File: src/rtl/edge_color_stats.sv
// Per-frame max/min/avg background colour on the four edges of a
// square sprite window, published atomically with a one-cycle strobe.
module edge_color_stats #(
  parameter int SIZE_LOG2 = 4,
  parameter int COLOR_W   = 8,
  parameter int COORD_W   = 10
) (
  input  logic                   clk,
  input  logic                   rst,
  input  logic                   frame_start,
  input  logic                   frame_end,
  input  logic                   pix_valid,
  input  logic [COORD_W-1:0]     pix_x,
  input  logic [COORD_W-1:0]     pix_y,
  input  logic [COLOR_W-1:0]     R_bg,
  input  logic [COLOR_W-1:0]     G_bg,
  input  logic [COLOR_W-1:0]     B_bg,
  input  logic [COORD_W-1:0]     ancora_sp_X,
  input  logic [COORD_W-1:0]     ancora_sp_Y,
  output logic [12*COLOR_W-1:0]  stat_max,
  output logic [12*COLOR_W-1:0]  stat_min,
  output logic [12*COLOR_W-1:0]  stat_avg,
  output logic [3:0]             edge_ok,
  output logic                   stats_valid,
  output logic                   busy
);

  localparam int N   = 1 << SIZE_LOG2;
  localparam int SW  = COLOR_W + SIZE_LOG2 + 1;
  localparam int CNW = SIZE_LOG2 + 2;
  localparam int AW  = COORD_W + 1;

  localparam logic [0:0] IDLE    = 1'b0;
  localparam logic [0:0] COLLECT = 1'b1;

  typedef logic [3:0][2:0][COLOR_W-1:0] col_t;
  typedef logic [3:0][2:0][SW-1:0]      sum_t;
  typedef logic [3:0][CNW-1:0]          cnt_t;

  logic [0:0]         state_q, state_d;
  logic [COORD_W-1:0] ax_q, ay_q;
  col_t               max_q, max_d, min_q, min_d;
  sum_t               sum_q, sum_d;
  cnt_t               cnt_q, cnt_d;
  col_t               fmax, fmin;
  sum_t               fsum;
  cnt_t               fcnt;
  col_t               pmax_q, pmax_d, pmin_q, pmin_d;
  col_t               pavg_q, pavg_d;
  logic [3:0]         ok_q, ok_d;
  logic               valid_q;

  logic [AW-1:0]          x, y, axl, ayl, axh, ayh;
  logic                   inx, iny, upd, publish;
  logic [3:0]             hit;
  logic [2:0][COLOR_W-1:0] pix;
  logic [COLOR_W-1:0]     bmax, bmin;
  logic [SW-1:0]          bsum;
  logic [CNW-1:0]         bcnt;
  logic [COLOR_W:0]       avgw;

  // Membership uses the live anchor on frame_start, else the latched one.
  always_comb begin
    x   = {1'b0, pix_x};
    y   = {1'b0, pix_y};
    axl = {1'b0, frame_start ? ancora_sp_X : ax_q};
    ayl = {1'b0, frame_start ? ancora_sp_Y : ay_q};
    axh = axl + AW'(N - 1);
    ayh = ayl + AW'(N - 1);
    inx = (x >= axl) && (x <= axh);
    iny = (y >= ayl) && (y <= ayh);
    hit[0] = (y == ayl) && inx;
    hit[1] = (y == ayh) && inx;
    hit[2] = (x == axl) && iny;
    hit[3] = (x == axh) && iny;
    pix[0] = R_bg;
    pix[1] = G_bg;
    pix[2] = B_bg;
    upd = pix_valid && (state_q == COLLECT || frame_start);
    publish = (state_q == COLLECT) && frame_end;
  end

  always_comb begin
    max_d = max_q;
    min_d = min_q;
    sum_d = sum_q;
    cnt_d = cnt_q;
    bmax  = '0;
    bmin  = '1;
    bsum  = '0;
    bcnt  = '0;
    for (int e = 0; e < 4; e++) begin
      bcnt = frame_start ? '0 : cnt_q[e];
      cnt_d[e] = bcnt;
      if (upd && hit[e] && (bcnt != '1))
        cnt_d[e] = bcnt + CNW'(1);
      for (int c = 0; c < 3; c++) begin
        bmax = frame_start ? '0 : max_q[e][c];
        bmin = frame_start ? '1 : min_q[e][c];
        bsum = frame_start ? '0 : sum_q[e][c];
        max_d[e][c] = bmax;
        min_d[e][c] = bmin;
        sum_d[e][c] = bsum;
        if (upd && hit[e]) begin
          if (pix[e == 0 ? c : c] > bmax)
            max_d[e][c] = pix[c];
          if (pix[c] < bmin)
            min_d[e][c] = pix[c];
          sum_d[e][c] = bsum + SW'(pix[c]);
        end
      end
    end
  end

  // The published frame excludes a coincident frame_start pixel.
  always_comb begin
    fmax   = frame_start ? max_q : max_d;
    fmin   = frame_start ? min_q : min_d;
    fsum   = frame_start ? sum_q : sum_d;
    fcnt   = frame_start ? cnt_q : cnt_d;
    pmax_d = fmax;
    pmin_d = '0;
    pavg_d = '0;
    ok_d   = '0;
    avgw   = '0;
    for (int e = 0; e < 4; e++) begin
      ok_d[e] = (fcnt[e] == CNW'(N));
      for (int c = 0; c < 3; c++) begin
        pmin_d[e][c] = (fcnt[e] == '0) ? '0 : fmin[e][c];
        avgw = fsum[e][c][SW-1:SIZE_LOG2];
        pavg_d[e][c] = avgw[COLOR_W] ? '1 : avgw[COLOR_W-1:0];
      end
    end
  end

  always_comb begin
    state_d = state_q;
    if (frame_start)
      state_d = COLLECT;
    else if (publish)
      state_d = IDLE;
  end

  always_ff @(posedge clk or posedge rst) begin
    if (rst) begin
      state_q <= IDLE;
      ax_q    <= '0;
      ay_q    <= '0;
      max_q   <= '0;
      min_q   <= '1;
      sum_q   <= '0;
      cnt_q   <= '0;
      pmax_q  <= '0;
      pmin_q  <= '0;
      pavg_q  <= '0;
      ok_q    <= '0;
      valid_q <= 1'b0;
    end else begin
      state_q <= state_d;
      if (frame_start) begin
        ax_q <= ancora_sp_X;
        ay_q <= ancora_sp_Y;
      end
      max_q   <= max_d;
      min_q   <= min_d;
      sum_q   <= sum_d;
      cnt_q   <= cnt_d;
      valid_q <= publish;
      if (publish) begin
        pmax_q <= pmax_d;
        pmin_q <= pmin_d;
        pavg_q <= pavg_d;
        ok_q   <= ok_d;
      end
    end
  end

  assign stat_max    = pmax_q;
  assign stat_min    = pmin_q;
  assign stat_avg    = pavg_q;
  assign edge_ok     = ok_q;
  assign stats_valid = valid_q;
  assign busy        = (state_q == COLLECT);

endmodule

File: config.mk
export PLATFORM = asap7
export DESIGN_NAME = edge_color_stats
export DESIGN_NICKNAME = d
export VERILOG_FILES = /design/src/rtl/edge_color_stats.sv
export SDC_FILE = /design/constraint.sdc
export NUM_CORES = 2
export LEC_CHECK = 0
export BUFFER_PORTS_ARGS = -buffer_cell BUFx4_ASAP7_75t_R
export CAP_MARGIN = 30
export CELL_PAD_IN_SITES_DETAIL_PLACEMENT = 1
export CELL_PAD_IN_SITES_GLOBAL_PLACEMENT = 1
export CORE_AREA = 0.5 0.5 35.4 35.6
export CORNER = BC
export CTS_CLUSTER_SIZE = 28
export DETAILED_ROUTE_END_ITERATION = 16
export DIE_AREA = 0 0 35.9 36.1
export PLACE_DENSITY_LB_ADDON = 0.1
export SYNTH_ARGS = -nofsm -noshare
export SYNTH_HDL_FRONTEND = slang
export SYNTH_SLANG_ARGS = --single-unit
File: constraint.sdc
# times in ps, capacitances in fF
create_clock -name clk -period 3300 [get_ports clk]
set_input_delay 495 -clock clk [delete_from_list [all_inputs] [get_ports clk]]
set_output_delay 495 -clock clk [all_outputs]
set_load 1 [all_outputs]
== Word level (Yosys, flattened, before mapping) ==
Cells that the tools add are included.

* Add/sub/neg operators: 18
* Order comparisons: 28
* Equal/unequal tests: 12
* Multiplexer cells: 136
* Reduce and logical (&&, ||, !) cells: 22

{| class="wikitable"
|+ Operators by type and width
! operator !! count
|-
| $mux W8 || 96
|-
| $mux W13 || 24
|-
| $mux W96 || 2
|-
| $add A13 B8 Y13 || 12
|-
| $mux W156 || 1
|-
| $gt A8 B8 Y1 || 12
|-
| $lt A8 B8 Y1 || 12
|-
| $mux W6 || 8
|-
| $add A6 B1 Y6 const B || 4
|-
| $eq A6 B5 Y1 const B || 4
|-
| $logic_not A6 Y1 || 4
|-
| $mux W24 || 1
|-
| $ne A6 B6 Y1 const B || 4
|-
| $add A10 B4 Y11 const B || 2
|-
| $eq A10 B11 Y1 || 2
|-
| $le A10 B11 Y1 || 2
|-
| $eq A10 B10 Y1 || 2
|-
| $ge A10 B10 Y1 || 2
|-
| $mux W10 || 2
|-
| $logic_and A1 B1 Y1 || 16
|-
| $mux W1 || 2
|-
| $reduce_bool A2 Y1 || 1
|-
| $logic_or A1 B1 Y1 || 1
|}

* Register bits: 686
* Output and inout port bits: 294

== Depth between registers and ports, before layout ==
* Depth after elaboration: 11
* Gate-level depth with buffers: 33

== Least setup slack after synthesis ==
No wires, ideal clock.

* Path kind: input to register
* From: input frame_start
* To: register pavg_q (netlist bit stat_avg[56])
* Data arrival time: 1162.7 ps
* Data required time: 3284.5 ps
* Path slack: 2121.8 ps
* Stages on the path: 33
* Buffers on the path: 14
* Cell sequence: BUFx6f -> BUFx12f -> BUFx12f -> BUFx6f -> BUFx2 -> BUFx2 -> BUFx2 -> BUFx2 -> BUFx2 -> BUFx2 -> BUFx2 -> BUFx2 -> BUFx2 -> OR2x2 -> NOR2x1 -> FAx1 -> FAx1 -> INVx1 -> AO221x1 -> OAI21x1 -> AO32x1 -> OA21x2 -> AO21x1 -> AO32x1 -> INVx1 -> FAx1 -> INVx1 -> OR3x1 -> OR4x1 -> OA211x2 -> AO21x1 -> BUFx3 -> AOI22x1

* Longest elaborated chain between the ends: 9
* Elaborated cells between the ends (all ways): 16
* Classes of those cells: add/sub (2); order compare (2); eq/ne (1); mux (6); reduce/logical (5)

{| class="wikitable"
|+ RTL lines
! what !! RTL line !! RTL
|-
| start, declared || 10 || <nowiki>input logic frame_start,</nowiki>
|-
| $mux W10 || - ||
|-
| $add A10 B4 Y11 || 69 || <nowiki>ayh = ayl + AW'(N - 1);</nowiki>
|-
| $le A10 B11 Y1 || 71 || <nowiki>iny = (y >= ayl) && (y <= ayh);</nowiki>
|-
| $logic_and A1 B1 Y1 || 71 ||
|-
| $logic_and A1 B1 Y1 || 74 || <nowiki>hit[2] = (x == axl) && iny;</nowiki>
|-
| $logic_and A1 B1 Y1 || 104 || <nowiki>if (upd && hit[e]) begin</nowiki>
|-
| $mux W13 || 104 ||
|-
| $mux W156 * || 119 || <nowiki>fsum = frame_start ? sum_q : sum_d;</nowiki>
|-
| $mux W8 * || 131 || <nowiki>pavg_d[e][c] = avgw[COLOR_W] ? '1 : avgw[COLOR_W-1:0];</nowiki>
|-
| end signal, assigned || 172 || <nowiki>pavg_q <= pavg_d;</nowiki>
|-
| end, declared || 49 || <nowiki>col_t pavg_q, pavg_d;</nowiki>
|}

Every way passes the cells marked *; elsewhere a longest branch is shown, timed or not.
A chain may end at the register's enable or synchronous reset.

== Worst setup path in the final report ==
* From: input frame_start
* To: register pavg_q (netlist bit stat_avg[2])

* Longest elaborated chain between the ends: 9
* Elaborated cells between the ends (all ways): 16
* Classes of those cells: add/sub (2); order compare (2); eq/ne (1); mux (6); reduce/logical (5)

{| class="wikitable"
|+ RTL lines
! what !! RTL line !! RTL
|-
| $mux W10 || - ||
|-
| $add A10 B4 Y11 || 68 || <nowiki>axh = axl + AW'(N - 1);</nowiki>
|-
| $le A10 B11 Y1 || 70 || <nowiki>inx = (x >= axl) && (x <= axh);</nowiki>
|-
| $logic_and A1 B1 Y1 || 70 ||
|-
| $logic_and A1 B1 Y1 || 72 || <nowiki>hit[0] = (y == ayl) && inx;</nowiki>
|-
| $logic_and A1 B1 Y1 || 104 ||
|-
| $mux W13 || 104 ||
|-
| $mux W156 * || 119 ||
|-
| $mux W8 * || 131 ||
|}

Marks and branches as above.

==> results.md <==
* Routed WL at approximately 17000 um
* RSZ-0062 raised after global routing: false
* Vias at slightly below 50000
* Diode count at 0
* Max_cap viols at 0
* Die Ht at between 30 and 40 um
* Area share of the largest cell type after synthesis at between 30% and 40%
* Max Clock Freq at approximately 910 MHz
* Worst Path Arrival at approximately 1200 ps
* Slew Viols, Final at 26
* CP Class: in2reg
* Post-CTS Setup Bufs at 0
* Vias per cell at approximately 8.3
* CTS tree: done
* Post-Syn Instances at between 4000 and 5000
* Power share of the combinational group at 24.7%
* Hold/Removal Path Class: reg2reg
* Max IR drop VDD at ~0.47 mV
* Routed wire per std cell at just under 3 um
* CTS root buf: BUFx8
* Register area at 260.0 um2
* Dpl ws at 2163 ps
* Post_cts resized at 0
* Hold Violations, Final at 0
* Worst Max-Slew Pin Slew at about 350 ps
* Largest area contributor in the synthesized netlist: DFFASRHQNx1
* Post-synthesis sequential area ratio at approximately two fifths
* I/O pin cnt at around 360
* Register bit count reported by yosys at ~690
* # fillers at approximately 8700
* Number of placement rows at 129
* Clock-pin slew on the worst setup and hold paths at 13 ps
* Adder-cell area share of the yosys netlist at around 2.6%
* Final nets at ~5600
* Vias in the first global route at 43700
* Drt first pass iters at 5
* Leading register cell type out of synthesis: DFFASRHQNx1
* Final ANT Viol Nets at 0
* Port buffer count at between 300 and 400
* Core Area at approximately 0.0012 mm2
* Setup WS post-layout at around 2200 ps
* Max-slew headroom at -8.320%
* Crit share post-route at 33.32%
* Post-CTS Hold Buffers at 0
* PwrDens at roughly 900 mW/mm2
* Global-route wire length before repair at between 20000 and 30000 um
* TNS Setup at 0 ps
* WL M4 at about 1800 um
* Clk Latency, worst-skew pair at slightly below 80 ps
* Clk sink count at 686
* Sequential power share at 38.8%
* Largest family of logic cells by synthesized area: compound AO/OA/AOI/OAI gates
* Final core occ at 59.47%
* Clock group share of total power at a little over a third
* P_leak at ~380 nW
* Final setup vio count at 0
* Final HPWL DP at roughly 12000 um
* Num CTS Buffers at 38
* Die width at ~36 um
* Pwr Total at ~0.64 mW
* Clk_skew at between 8 and 9 ps
* Crit. End Element: flop
* Critical Path RT at between 3000 and 4000 ps
* Starting Density at about 54%
* Post-synthesis xor/xnor area fraction at between 4 and 5%
* CTS max path bufs at 3
* Gpl congestion at slightly below 0.6
* Switch share at between 30% and 40%
* Compound-Gate Fraction of Synth Area at between 20% and 30%
* Multi-input gate area at around 340 um2
* Simple-gate area share of the yosys netlist at around 21%
* Failing checks: max-slew violations
* Largest net degree at the start of global routing at 113
* Share of cells above drive strength 1 at about 28%
* Residual DRC count at 0
* Setup crit start kind: input pin
* Detailed-routing wirelength on M2 at about 6000 um
* Detailed Route Iter0 Violations at between 1000 and 1500
* M3 Routed Length at approximately 9000 um
* Congestion Overflow GR at 0
* Avg Cell Area, Syn at 0.1394 um2
* Tot GR Track Use at between 15 and 20%
* Cell area after synthesis at 653.0 um2
* Area grow syn2layout at 10.49%
* Largest cells by area after synthesis: DFFASRHQNx1 (40%), AO21x1 (5.6%), OA21x2 (3.9%)
* Outcome: finished with violations
* Asr flop ratio synth at between 90% and 100%
* Yosys warnings at 1
* Final worst path period need at around 1100 ps
* CP Max Fanout at ~110
* Int Power at 0.4283 mW
* Library cells used by synthesis at 54
* Die area at 0.001296 mm2
* H-tree depth at 2
* Sw Pwr at approximately 0.21 mW
[cells in the mapped netlist, types with 4 or more instances]
cell	count
AND5x1	7
OAI22x1	27
AOI211x1	55
INVx2	8
OR3x1	187
AOI21x1	83
BUFx6f	7
BUFx4f	4
AO221x1	60
AO21x1	419
OR4x1	33
AO32x1	43
OR2x2	179
OR5x1	19
XNOR2x2	143
OA22x2	33
OA211x2	163
OA21x2	252
XOR2x2	39
AO222x2	9
AO22x1	18
FAx1	55
AND4x1	31
AOI22x1	106
OA222x2	5
AND3x1	194
DFFASRHQNx1	686
BUFx3	14
MAJx2	43
AO31x2	4
NAND2x1	224
NAND3x1	62
OAI21x1	115
NOR3x1	39
OA31x2	4
INVx1	505
NOR2x1	277
BUFx2	331
NAND2x2	7
AND2x2	170
AOI221x1	6
[power groups by stage]
| stage | combinational [mW] | sequential, mW | clock (mW) |
|---|---|---|---|
| floorplan | 0.110 | 0.260 | 0 |
| global placement | 0.156 | 0.255 | 0 |
| detailed placement | 0.157 | 0.255 | 0 |
| CTS | 0.157 | 0.250 | 0.235 |
| global route | 0.165 | 0.250 | 0.244 |
| finish | 0.159 | 0.250 | 0.235 |
[final cells by class]
class | instances | area share [%]
clock inverter | 12 | 0.1394
tap | 323 | 1.305
sequential | 686 | 36.04
timing repair buffer | 400 | 5.769
inverter | 514 | 3.148
tie | 686 | 4.159
clock buffer | 52 | 1.916
multi-input combinational | 3125 | 47.52
[critical path, cell delays in order]
cell	delay (ps)
BUFx12	23
BUFx3	49
BUFx6f	53
NOR2x1	26
AND2x2	23
FAx1	17
FAx1	28
FAx1	37
FAx1	39
INVx1	14
AO221x1	26
OAI21x1	6
AO32x1	20
INVx1	10
FAx1	32
INVx1	12
OR3x1	27
OR5x1	35
XOR2x2	30
NOR2x2	18
AOI22x1	19
[state kept, by name (all words and copies together) (netlist names), 4 cells and up]
signal    cells
max_q        96
stat_min     96
cnt_q        24
stat_avg     96
sum_q       156
min_q        96
ay_q         10
ax_q         10
stat_max     96
edge_ok       4
[cell families (layout without fill, tap and decap cells)]
group	Yosys count	in the layout
other cells	1	686
simple gates	1437	1437
buf+inv	873	978
fa+ha+maj	98	98
xor+xnor	182	182
compound gates	1408	1408
flops	686	686
[per-stage QoR]
stage,hold slack (ps),std cells,cell area (um2)
3_3_place_gp,38.13,5732,706.0
6_report,38.41,5798,721.5
5_1_grt,38.98,5798,721.5
2_1_floorplan,36.87,5370,682.9
3_5_place_dp,38.28,5732,706.0
4_1_cts,38.45,5796,720.9
[layout by cell type, fill, tap and decap left out, drive strengths merged, types with 143 or more instances in the layout]
cell type	Yosys	layout
INV	514	526
NAND2	231	231
BUF	359	452
XNOR2	143	143
TIEHI	1	686
AND3	195	195
OA21	252	252
OR3	187	187
NOR2	280	280
AO21	420	420
OA211	163	163
DFFASRHQN	686	686
OR2	179	179
AND2	172	172
[per-layer routing]
layer | GRT usage (%) | up-vias | part of all wire [%]
M1 | - | 16770 | -
M2 | 37.04 | 27980 | 35
M3 | 32.91 | 3172 | 52
M4 | 2.553 | 338 | 10
M5 | 2.243 | 2 | 2.2
M6 | 0 | 0 | 0.012
M7 | 0 | - | 0
[worst paths after layout]
kind | start | endpoint | slack [ps] | depth (start not counted)
max | frame_start | stat_avg[2]$_DFFE_PP0P_ | 2200 | 21
min | stat_avg[86]$_DFFE_PP0P_ | stat_avg[86]$_DFFE_PP0P_ | 38 | 1
max reg2reg | ax_q[3]$_DFF_PP0_ | stat_min[29]$_DFFE_PP0P_ | 2707 | 14
min reg2reg | stat_avg[86]$_DFFE_PP0P_ | stat_avg[86]$_DFFE_PP0P_ | 38 | 1
max in group asynchronous | rst | ay_q[0]$_DFF_PP0_ | 2538 | 5
min in group asynchronous | rst | sum_q[81]$_DFF_PP0_ | 436 | 2
Power figures use the tool's default switching activity.
